**config.mk**
```make
export PLATFORM = asap7
export DESIGN_NAME = mult_pipe_ctrl
export DESIGN_NICKNAME = d
export VERILOG_FILES = /design/src/rtl/vi_mult_pkg.sv /design/src/rtl/mult_hazard_cmp.sv /design/src/rtl/mult_pipe_ctrl.sv
export SDC_FILE = /design/constraint.sdc
export NUM_CORES = 1
export LEC_CHECK = 0
export BUFFER_PORTS_ARGS = -buffer_cell BUFx2_ASAP7_75t_R
export CAP_MARGIN = 30
export CELL_PAD_IN_SITES_DETAIL_PLACEMENT = 1
export CELL_PAD_IN_SITES_GLOBAL_PLACEMENT = 1
export CORE_ASPECT_RATIO = 1.5
export CORE_MARGIN = 2
export CORE_UTILIZATION = 46
export CORNER = TC
export CTS_BUF_LIST = BUFx4_ASAP7_75t_R BUFx8_ASAP7_75t_R BUFx16f_ASAP7_75t_R
export DETAILED_ROUTE_END_ITERATION = 7
export PLACE_DENSITY = 0.9
export SYNTH_ARGS = -nofsm -noshare
export SYNTH_HDL_FRONTEND = slang
export SYNTH_SLANG_ARGS = --single-unit
```
**constraint.sdc**
```tcl
# times in ps, capacitances in fF
create_clock -name clk_i -period 390 [get_ports clk_i]
set_input_delay 78 -clock clk_i [delete_from_list [all_inputs] [get_ports clk_i]]
set_output_delay 78 -clock clk_i [all_outputs]
set_load 2 [all_outputs]
```
**src/rtl/vi_mult_pkg.sv**
```systemverilog
// Shared multiplier pipeline types and defaults.
// Used by the control block and by the stage latches.
package vi_mult_pkg;

  localparam int MULT_STAGES = 5;
  localparam int REG_AW      = 5;

  typedef struct packed {
    logic              vld;
    logic [REG_AW-1:0] rd;
  } stage_t;

endpackage

```
**src/rtl/mult_hazard_cmp.sv**
```systemverilog
// Compares one operand against the rd of every in-flight stage.
// Stages holding rd 0 never count, since x0 is never written.
module mult_hazard_cmp #(
  parameter int N  = 5,
  parameter int AW = 5
) (
  input  logic          en,
  input  logic [AW-1:0] addr,
  input  logic [N-1:0]  vld,
  input  logic [N*AW-1:0] rd,
  output logic          hit
);

  always_comb begin
    hit = 1'b0;
    for (int k = 0; k < N; k++) begin
      if (en && vld[k] &&
          (rd[k*AW +: AW] != '0) &&
          (rd[k*AW +: AW] == addr))
        hit = 1'b1;
    end
  end

endmodule

```
**src/rtl/mult_pipe_ctrl.sv**
```systemverilog
// Multiplier pipeline control: issue, RAW/WAW hazard stall,
// stage valid tracking and write-port arbitration.
module mult_pipe_ctrl #(
  parameter int MULT_STAGES = vi_mult_pkg::MULT_STAGES,
  parameter int REG_AW      = vi_mult_pkg::REG_AW
) (
  input  logic                   clk_i,
  input  logic                   rsn_i,
  input  logic                   issue_valid_i,
  input  logic [REG_AW-1:0]      issue_rd_i,
  input  logic [REG_AW-1:0]      dec_rs1_i,
  input  logic [REG_AW-1:0]      dec_rs2_i,
  input  logic                   dec_use_rs1_i,
  input  logic                   dec_use_rs2_i,
  input  logic                   flush_i,
  input  logic                   alu_wb_valid_i,
  output logic                   issue_accept_o,
  output logic                   stall_dec_o,
  output logic [MULT_STAGES-1:0] stage_valid_o,
  output logic                   alu_wb_ready_o,
  output logic                   wb_valid_o,
  output logic                   wb_sel_o,
  output logic [REG_AW-1:0]      wb_addr_o,
  output logic [3:0]             inflight_o
);

  import vi_mult_pkg::*;

  stage_t st [MULT_STAGES];

  logic [MULT_STAGES-1:0]        vld;
  logic [MULT_STAGES*REG_AW-1:0] rd_flat;
  logic                          hit_rs1;
  logic                          hit_rs2;
  logic                          hit_rd;
  logic [3:0]                    cnt;

  for (genvar k = 0; k < MULT_STAGES; k++) begin : g_flat
    assign vld[k] = st[k].vld;
    assign rd_flat[k*REG_AW +: REG_AW] = st[k].rd;
  end

  mult_hazard_cmp #(.N(MULT_STAGES), .AW(REG_AW)) u_cmp_rs1 (
    .en   (dec_use_rs1_i),
    .addr (dec_rs1_i),
    .vld  (vld),
    .rd   (rd_flat),
    .hit  (hit_rs1)
  );

  mult_hazard_cmp #(.N(MULT_STAGES), .AW(REG_AW)) u_cmp_rs2 (
    .en   (dec_use_rs2_i),
    .addr (dec_rs2_i),
    .vld  (vld),
    .rd   (rd_flat),
    .hit  (hit_rs2)
  );

  mult_hazard_cmp #(.N(MULT_STAGES), .AW(REG_AW)) u_cmp_rd (
    .en   (issue_valid_i),
    .addr (issue_rd_i),
    .vld  (vld),
    .rd   (rd_flat),
    .hit  (hit_rd)
  );

  assign stall_dec_o    = hit_rs1 | hit_rs2 | hit_rd;
  assign issue_accept_o = issue_valid_i & ~stall_dec_o & ~flush_i;

  // Flush kills the youngest multiply as it leaves stage 1.
  always_ff @(posedge clk_i) begin
    if (!rsn_i) begin
      for (int k = 0; k < MULT_STAGES; k++)
        st[k] <= '0;
    end else begin
      st[0].vld <= issue_accept_o;
      st[0].rd  <= issue_rd_i;
      st[1].vld <= st[0].vld & ~flush_i;
      st[1].rd  <= st[0].rd;
      for (int k = 2; k < MULT_STAGES; k++)
        st[k] <= st[k-1];
    end
  end

  always_comb begin
    cnt = '0;
    for (int k = 0; k < MULT_STAGES; k++)
      cnt = cnt + 4'(vld[k]);
  end

  assign inflight_o     = cnt;
  assign stage_valid_o  = vld;
  assign wb_sel_o       = vld[MULT_STAGES-1];
  assign alu_wb_ready_o = ~vld[MULT_STAGES-1];
  assign wb_valid_o     = vld[MULT_STAGES-1] | alu_wb_valid_i;
  assign wb_addr_o      = vld[MULT_STAGES-1] ?
                          st[MULT_STAGES-1].rd : '0;

endmodule
```
==> flow_metrics.py, run 1 <==
metrics = {
    "min_path": {
        "hp-class": "primary input to register",
    },
    "synthesis": {
        "ys_seq_elements": 30,
        "seq_area_frac_synth": 0.265,
        "synthArstFlopShare": 0,
        "yosysTopAreaCell": "XOR2x2",
        "synthFlopType": "DFFHQNx1",
        "synth.distinct_cells": 28,
        "syn_nets": 264,
        "avgSynthCellArea_um2": 0.138,
        "synthCells": 240,
        "mappedNetlistArea_um2": 33.0,
        "yosysWarnings": 2,
        "synth_top_area_frac": 0.335,
        "synthTopCellsByArea": "XOR2x2, DFFHQNx1, AND2x2, AND4x1, INVx1",
        "synth_most_common_cell": "XOR2x2",
        "synth_common_cells": "XOR2x2, AND2x2, DFFHQNx1, INVx1, AND4x1",
    },
    "setup_path": {
        "worstPathRequired_ps": 312,
        "cp_data_arrival_time_ps": 328,
        "cpMostUsedCell": "AND4x1",
        "cp_slowest_cell": "DFFHQNx1",
        "r2r.worst_path.cells": 8,
        "cp-start-kind": "register",
        "startpoint": "st[0][20]",
        "setup.worst_path.end": "issue_accept_o",
        "worstPathMaxFanout": 4,
        "path_cells": "XOR2x2, AND4x1, AO33x2, AO32x1, NOR3x1, AND4x1, BUFx3",
        "r2r-end": "st[0][5]",
        "regToRegSetupSlack_ps": 81,
        "cpPeakStageDelay_ps": 71,
        "crit_path_end_kind": "output port",
        "reg2reg_from": "st[0][20]",
        "path_class": "register to output port",
    },
    "layout": {
        "drive_gt1_frac": 0.630,
        "nNetsFinal": 307,
        "largest_reg_flops": 30,
        "final_core_util": 0.562,
        "synthToLayoutAreaGrowth_pct": 16.5,
        "n_fill_cell": 482,
        "top_register": "st",
        "fin_cells": 358,
        "multiInputGateArea_um2": 20.8,
        "design_area_um2": 38.5,
        "seq_area_um2": 8.84,
        "diodes": 0,
        "top_regs": "st (30)",
    },
    "detailed_routing": {
        "postRouteAntennaNets": 0,
        "wl_per_cell_um": 2.11,
        "via_count": 2114,
        "firstDrtPassIters": 2,
        "wl_m4_um": 55,
        "vias_per_cell": 5.91,
        "drt_iter0_drc": 10,
        "drc_errors": 0,
        "drt-total-wl_um": 756,
        "m2_length_um": 242,
        "wl_m3_um": 420,
    },
    "clock_network": {
        "clockBufferDepth": 2,
        "root_buffer": "BUFx4",
        "h-tree-depth": 2,
        "path_clk_slew_ps": 20,
        "cts_tree": "done",
        "cts_sinks": 30,
        "cts_buffers": 5,
        "clk_latency_ps": 54,
        "post_cts_hold_buffer_count": 0,
    },
    "placement": {
        "dp.cells": 336,
        "io_buffers": 39,
        "place.gp.congestion": 0.549,
        "dp_hpwl_um": 624,
        "placed_cell_area_um2": 36.3,
    },
    "global_routing": {
        "first_global_vias": 2126,
        "grt_pass1_wl_mm": 1.12,
        "overflow": 0,
        "grt_max_degree": 31,
        "grt_usage": 0.0575,
    },
    "timing": {
        "layout_min_cycle_time_ps": 406,
        "relSlewSlack": 0.678,
        "rsz0062_at_grt": "yes",
        "hold_viol": 0,
        "skew_ps": 3.09,
        "worst_pin_slew_ps": 103,
        "fin_ws_ps": -16.2,
        "drv_slew": 0,
        "setup_viol_count_final": 2,
        "finalCritPeriodShare": 1.04,
        "max_freq_ghz": 2.46,
        "fin_setup_tns_ps": -29.0,
    },
    "outcome": {
        "violations": "negative setup slack",
        "status": "finished, violations left",
    },
    "floorplan": {
        "rows": 37,
        "die_x_um": 10.9,
        "dieArea_um2": 157,
        "coreArea_um2": 68.5,
        "pin_count": 41,
        "die_h_um": 14.4,
        "initial_utilization": 0.482,
    },
    "run": {
        "maxCapViolCount": 0,
    },
    "power_and_ir_drop": {
        "leakage_nw": 33.8,
        "ir_drop_v": 0.00179,
        "power_density_nw_per_um2": 5530,
    },
}
## worst min-delay path by stage
stage	to	startpoint	cells after the start	slack (ps)
4_1_cts	st[0][11]	flush_i	3	48
5_1_grt	st[0][11]	flush_i	3	48
3_3_place_gp	st[0][18]	st[0][12]	2	84
6_report	st[0][11]	flush_i	3	49
2_1_floorplan	st[0][18]	st[0][12]	2	79
3_5_place_dp	st[0][11]	st[0][5]	2	85
## layout by cell type (no fill, tap or decap), types with 6 or more instances in the layout
cell type and instances:
AND2x2 31, AND4x1 19, BUFx2 37, BUFx3 20
BUFx4 7, DFFHQNx1 24, DFFHQNx2 6, INVx1 28
NOR2x1 8, XOR2x2 69
## metrics by stage
step	setup WS, ps	hold WS [ps]	power (mW)
floorplan	40.5	79.3	0.145
global placement	3.56	83.9	0.149
detailed placement	-0.697	84.6	0.150
CTS	-17.3	48.3	0.213
global route	-24.0	48.3	0.219
finish	-16.2	49.0	0.213
## critical path, delay by kind of cell, from the launching register on
| family | cells | cell delay, ps |
|---|---|---|
| AO/OA/AOI/OAI | 2 | 74 |
| buffers and inverters | 1 | 20 |
| AND/OR/NAND/NOR | 3 | 71 |
| XOR/XNOR | 1 | 38 |
| flip-flops | 1 | 71 |
## logic make-up (layout without fill, tap and decap cells)
family                   count (synthesis)  count (layout)  synth area share
buffers and inverters                   50              94             0.103
AO/OA/AOI/OAI                           13              13            0.0534
flip-flops                              30              30             0.265
AND/OR/NAND/NOR                         71              71             0.209
adder cells (fa/ha/maj)                  2               2            0.0124
XOR/XNOR                                73              73             0.356
other                                    1               1           0.00132
## what timing repair did
| item | in CTS | in global routing |
|---|---|---|
| setup buffers | 3 | 11 |
| gates resized for setup | 8 | 0 |
| setup endpoints to repair | 2 | 2 |
| pin swaps | 7 | 4 |
## power breakdown
group	internal (mW)	switching, mW	total [mW]
Sequential	0.0931	0.00442	0.0976
Clock	0.0331	0.0318	0.0650
Combinational	0.0316	0.0186	0.0502
Total	0.158	0.0548	0.213
## layout make-up
| type | instances | share of cell area |
|---|---|---|
| Clock buffer | 7 | 0.0186 |
| Sequential cell | 30 | 0.230 |
| Timing Repair Buffer | 58 | 0.119 |
| Tap cell | 74 | 0.0561 |
| Inverter | 28 | 0.0318 |
| Multi-Input combinational cell | 159 | 0.542 |
| Tie cell | 1 | 0.00114 |
| Clock inverter | 1 | 0.00189 |
## metal layers
metal | vias to the layer above | GRT usage | share of wire
M5 | 2 | 0.0267 | 0.050
M2 | 1149 | 0.0955 | 0.32
M3 | 104 | 0.137 | 0.56
M4 | 21 | 0.0173 | 0.073
M7 | - | 0 | 0
M1 | 836 | - | -
M6 | 2 | 0 | 0
Note: power is estimated with default switching activity, not from simulation.
==> run 2: changes to the inputs <==
--- a/config.mk
+++ b/config.mk
@@ -7,11 +7,11 @@
 export LEC_CHECK = 0
 export BUFFER_PORTS_ARGS = -buffer_cell BUFx2_ASAP7_75t_R
 export CAP_MARGIN = 30
-export CELL_PAD_IN_SITES_DETAIL_PLACEMENT = 1
-export CELL_PAD_IN_SITES_GLOBAL_PLACEMENT = 1
+export CELL_PAD_IN_SITES_DETAIL_PLACEMENT = 2
+export CELL_PAD_IN_SITES_GLOBAL_PLACEMENT = 2
 export CORE_ASPECT_RATIO = 1.5
 export CORE_MARGIN = 2
-export CORE_UTILIZATION = 46
+export CORE_UTILIZATION = 38
 export CORNER = TC
 export CTS_BUF_LIST = BUFx4_ASAP7_75t_R BUFx8_ASAP7_75t_R BUFx16f_ASAP7_75t_R
 export DETAILED_ROUTE_END_ITERATION = 7
==> flow_metrics.py, run 2 (synthesis results as in run 1) <==
metrics = {
    "setup_path": {
        "r2r.worst_path.cells": 8,
        "cp_num_buf_inv": 1,
        "cp_slowest_cell": "DFFHQNx1",
        "cp-start-kind": "register",
        "worstPathMaxFanout": 4,
        "worstPathRequired_ps": 312,
        "cp_top_family": "simple AND/OR/NAND/NOR gates",
        "cp.depth": 7,
        "path_cells": "XOR2x2, AND4x1, AO33x2, AO32x1, NOR3x1, AND4x1, BUFx3",
        "path_class": "register to output port",
        "cpPeakStageDelay_ps": 73,
        "cp_data_arrival_time_ps": 333,
        "crit_path_end_kind": "output port",
        "cpMostUsedCell": "AND4x1",
    },
    "timing": {
        "setup_viol_count_final": 2,
        "rsz0062_at_grt": "yes",
        "worst_pin_slew_ps": 108,
        "drv_slew": 0,
        "hold_viol": 0,
        "layout_min_cycle_time_ps": 411,
        "fin_ws_ps": -21.1,
        "relSlewSlack": 0.662,
        "skew_ps": 2.57,
        "max_freq_ghz": 2.43,
        "finalCritPeriodShare": 1.05,
    },
    "floorplan": {
        "dieArea_um2": 179,
        "die_x_um": 11.6,
        "die_h_um": 15.4,
        "rows": 41,
        "pin_count": 41,
        "coreArea_um2": 83.7,
        "initial_utilization": 0.395,
    },
    "clock_network": {
        "path_clk_slew_ps": 20,
        "h-tree-depth": 2,
        "cts_buffers": 5,
        "root_buffer": "BUFx4",
        "cts_sinks": 30,
        "clk_latency_ps": 55,
        "cts_tree": "done",
        "clockBufferDepth": 2,
        "post_cts_hold_buffer_count": 0,
    },
    "layout": {
        "multiInputGateArea_um2": 20.8,
        "final_cell_mix": "XOR2x2, BUFx2, AND2x2",
        "nNetsFinal": 307,
        "fin_cells": 366,
        "largest_reg_flops": 30,
        "synthToLayoutAreaGrowth_pct": 17.0,
        "n_fill_cell": 522,
        "drive_gt1_frac": 0.627,
        "top_register": "st",
        "seq_area_um2": 8.82,
        "top_regs": "st (30)",
        "diodes": 0,
        "layout_commonest_cell": "XOR2x2",
    },
    "detailed_routing": {
        "m2_length_um": 291,
        "wl_per_cell_um": 2.39,
        "firstDrtPassIters": 3,
        "via_count": 2196,
        "postRouteAntennaNets": 0,
        "wl_m3_um": 490,
        "drc_errors": 0,
        "drt_iter0_drc": 55,
        "vias_per_cell": 6.00,
        "drt-total-wl_um": 874,
        "wl_m4_um": 51,
    },
    "power_and_ir_drop": {
        "power_density_nw_per_um2": 5560,
        "internal-power_mw": 0.158,
        "leakage_nw": 33.4,
        "p_clk_frac": 0.306,
        "p_sw_mw": 0.0568,
        "combPwrFrac": 0.240,
        "swShare": 0.264,
        "ir_drop_v": 0.00191,
        "sequentialPowerShare": 0.454,
    },
    "outcome": {
        "status": "finished, violations left",
        "violations": "negative setup slack",
    },
    "global_routing": {
        "grt_usage": 0.0584,
        "grt_max_degree": 31,
        "first_global_vias": 2238,
        "overflow": 0,
        "grt_pass1_wl_mm": 1.28,
    },
    "min_path": {
        "hp-class": "primary input to register",
        "holdPathStages": 3,
    },
    "placement": {
        "dp_hpwl_um": 676,
        "dp.cells": 345,
        "place.gp.congestion": 0.550,
        "place_ws_ps": 1.03,
        "io_buffers": 39,
    },
    "run": {
        "maxCapViolCount": 0,
    },
}
[run 2: changes by cell type in the layout (fill, tap and decap cells not counted)]
cell      previous run  this run
DFFHQNx2             6         5
BUFx3               20        21
BUFx6f               1         0
DFFHQNx1            24        25
[run 2: layout make-up]
type,count,share of cell area
timing repair buffer,58,0.117
clock inverter,1,0.00189
tap,82,0.0619
multi-input combinational,159,0.539
sequential,30,0.228
tie,1,0.00113
clock buffer,7,0.0185
inverter,28,0.0317
[run 2: per-layer routing]
metal / share of wire / GRT usage
M7: 0 / 0
M6: 0 / 0
M5: 0.046 / 0.0279
M4: 0.058 / 0.0173
M3: 0.56 / 0.137
M2: 0.33 / 0.0978
[run 2: what timing repair did]
item / 4_1_cts / 5_1_grt
hold endpoints to repair: 0 / 0
pin swaps: 7 / 3
endpoints found under the setup margin: 2 / 2
setup buffers: 7 / 6
resized for setup: 7 / 0
[run 2: worst reg2reg max path, stage by stage (launching register included)]
cell      delay, ps
DFFHQNx1         73
XOR2x2           39
AND4x1           19
AO33x2           38
AO32x1           34
NOR3x1           21
BUFx3            23
BUFx3            16
AND5x2           39
[run 2: final timing paths]
| check | start | end | slack [ps] |
|---|---|---|---|
| hold / removal | flush_i | st[0][11] | 49 |
| hold reg to reg | st[0][18] | st[0][24] | 83 |
| setup / recovery | st[0][16] | issue_accept_o | -21 |
| setup reg to reg | st[0][16] | st[0][5] | 77 |
[run 2: metrics by stage]
step	power (mW)	util	hold WS [ps]	area (um^2)	TNS, ps
floorplan	0.145	-	79.3	33.0	0
global placement	0.150	0.438	84.1	36.6	0
detailed placement	0.151	0.438	84.7	36.6	0
CTS	0.215	0.456	48.7	38.1	-35.3
global route	0.220	0.462	49.0	38.7	-51.1
finish	0.215	0.462	49.3	38.7	-34.3
[run 2: power by group through the flow]
stage	sequential [mW]	clock (mW)	combinational (mW)
2_1_floorplan	0.100	0	0.0446
3_3_place_gp	0.101	0	0.0490
3_5_place_dp	0.101	0	0.0500
4_1_cts	0.0976	0.0665	0.0509
5_1_grt	0.0977	0.0688	0.0534
6_report	0.0975	0.0658	0.0515
==> run 3: changes to the inputs <==
==> constraint.sdc (replaced) <==
# times in ps, capacitances in fF
create_clock -name clk_i -period 454 [get_ports clk_i]
set_input_delay 90.8 -clock clk_i [delete_from_list [all_inputs] [get_ports clk_i]]
set_output_delay 90.8 -clock clk_i [all_outputs]
set_load 2 [all_outputs]
==> flow_metrics.py, run 3 (synthesis results as in run 1) <==
metrics = {
    "outcome": {
        "status": "finished clean",
    },
    "detailed_routing": {
        "drt-total-wl_um": 851,
        "via_count": 2089,
        "wl_per_cell_um": 2.45,
        "postRouteAntennaNets": 0,
        "vias_per_cell": 6.02,
        "firstDrtPassIters": 2,
        "drc_errors": 0,
        "drt_iter0_drc": 31,
    },
    "timing": {
        "fin_setup_tns_ps": 0,
        "relSlewSlack": 0.668,
        "skew_ps": 3.52,
        "hold_viol": 0,
        "drv_slew": 0,
        "finalCritPeriodShare": 0.958,
        "max_freq_ghz": 2.30,
        "worst_pin_slew_ps": 106,
        "holdWs_ps": 60.6,
        "layout_min_cycle_time_ps": 435,
        "setup_viol_count_final": 0,
        "rsz0062_at_grt": "no",
    },
    "clock_network": {
        "cts_resized": 0,
        "path_clk_slew_ps": 22,
        "post_cts_hold_buffer_count": 0,
        "clockBufferDepth": 2,
        "cts_tree": "done",
        "clk_latency_ps": 55,
        "root_buffer": "BUFx4",
        "h-tree-depth": 2,
        "cts_setup_buffers": 0,
        "cts_buffers": 5,
        "cts_sinks": 30,
    },
    "global_routing": {
        "grt_max_degree": 31,
        "grt_usage": 0.0587,
        "grt_pass1_wl_mm": 1.28,
        "first_global_vias": 2219,
        "overflow": 0,
    },
    "floorplan": {
        "coreArea_um2": 83.7,
        "initial_utilization": 0.395,
        "die_h_um": 15.4,
        "pin_count": 41,
        "dieArea_um2": 179,
        "die_x_um": 11.6,
        "rows": 41,
    },
    "layout": {
        "multiInputGateArea_um2": 20.8,
        "final_cell_mix": "XOR2x2, BUFx2, AND2x2",
        "n_fill_cell": 535,
        "largest_reg_flops": 30,
        "layout_commonest_cell": "XOR2x2",
        "nNetsFinal": 288,
        "top_register": "st",
        "seq_area_um2": 8.75,
        "design_area_um2": 37.2,
        "diodes": 0,
        "top_regs": "st (30)",
        "drive_gt1_frac": 0.581,
        "synthToLayoutAreaGrowth_pct": 12.5,
    },
    "power_and_ir_drop": {
        "p_total_mw": 0.198,
        "leakage_nw": 30.3,
        "ir_drop_v": 0.00175,
        "power_density_nw_per_um2": 5330,
    },
    "run": {
        "maxCapViolCount": 0,
    },
    "setup_path": {
        "cp_data_arrival_time_ps": 344,
        "r2r.worst_path.cells": 6,
        "crit_path_end_kind": "output port",
        "path_class": "register to output port",
        "cp-start-kind": "register",
        "worstPathMaxFanout": 5,
        "worstPathRequired_ps": 363,
    },
    "placement": {
        "place.gp.congestion": 0.559,
        "placed_cell_area_um2": 36.1,
        "dp_hpwl_um": 697,
        "io_buffers": 39,
    },
    "min_path": {
        "holdPathStages": 3,
        "hp-class": "primary input to register",
    },
}
[run 3: cell count changes in the layout (fill, tap and decap cells not counted)]
cell,before,now
BUFx16f,0,1
BUFx2,37,39
BUFx3,21,0
BUFx4,7,5
BUFx8,0,1
DFFHQNx1,25,30
DFFHQNx2,5,0
INVx2,0,1
INVx3,1,0
[run 3: metrics by stage]
| step | util | worst slack, ps | cells |
|---|---|---|---|
| detailed placement | 0.431 | 39.2 | 339 |
| CTS | 0.444 | 15.0 | 347 |
| finish | 0.444 | 19.0 | 347 |
| global route | 0.444 | 6.25 | 347 |
| global placement | 0.431 | 41.8 | 339 |
| floorplan | - | 78.9 | 240 |
[run 3: final timing paths]
kind                  start             end  slack, ps
setup reg to reg  st[0][14]        st[0][5]        166
hold / removal      flush_i       st[0][11]         61
hold reg to reg   st[0][23]       st[0][29]         85
setup / recovery  st[0][14]  issue_accept_o         19
[run 3: report_power, final]
| group | total, mW | switching, mW | internal (mW) |
|---|---|---|---|
| combinational | 0.0423 | 0.0164 | 0.0259 |
| sequential | 0.0839 | 0.00404 | 0.0799 |
| clock | 0.0717 | 0.0292 | 0.0425 |
| total | 0.198 | 0.0496 | 0.148 |
[run 3: critical path: stages (launching register included)]
cell	delay, ps
DFFHQNx1	76
XOR2x2	39
AND4x1	19
AO33x2	38
AO32x1	35
NOR3x1	24
AND4x1	34
BUFx2	22
[run 3: per-layer routing]
metal	GRT usage	up-vias	routed length (um)
M3	0.141	116	482
M7	0	-	0
M4	0.0169	33	54
M1	-	798	-
M6	0	0	0
M2	0.0931	1142	267
M5	0.0303	0	47
[run 3: cell type report]
| class | instances | area share |
|---|---|---|
| timing repair buffer | 39 | 0.0765 |
| sequential | 30 | 0.235 |
| tap | 82 | 0.0643 |
| clock buffer | 7 | 0.0271 |
| multi-input combinational | 159 | 0.561 |
| tie | 1 | 0.00118 |
| inverter | 28 | 0.0330 |
| clock inverter | 1 | 0.00157 |
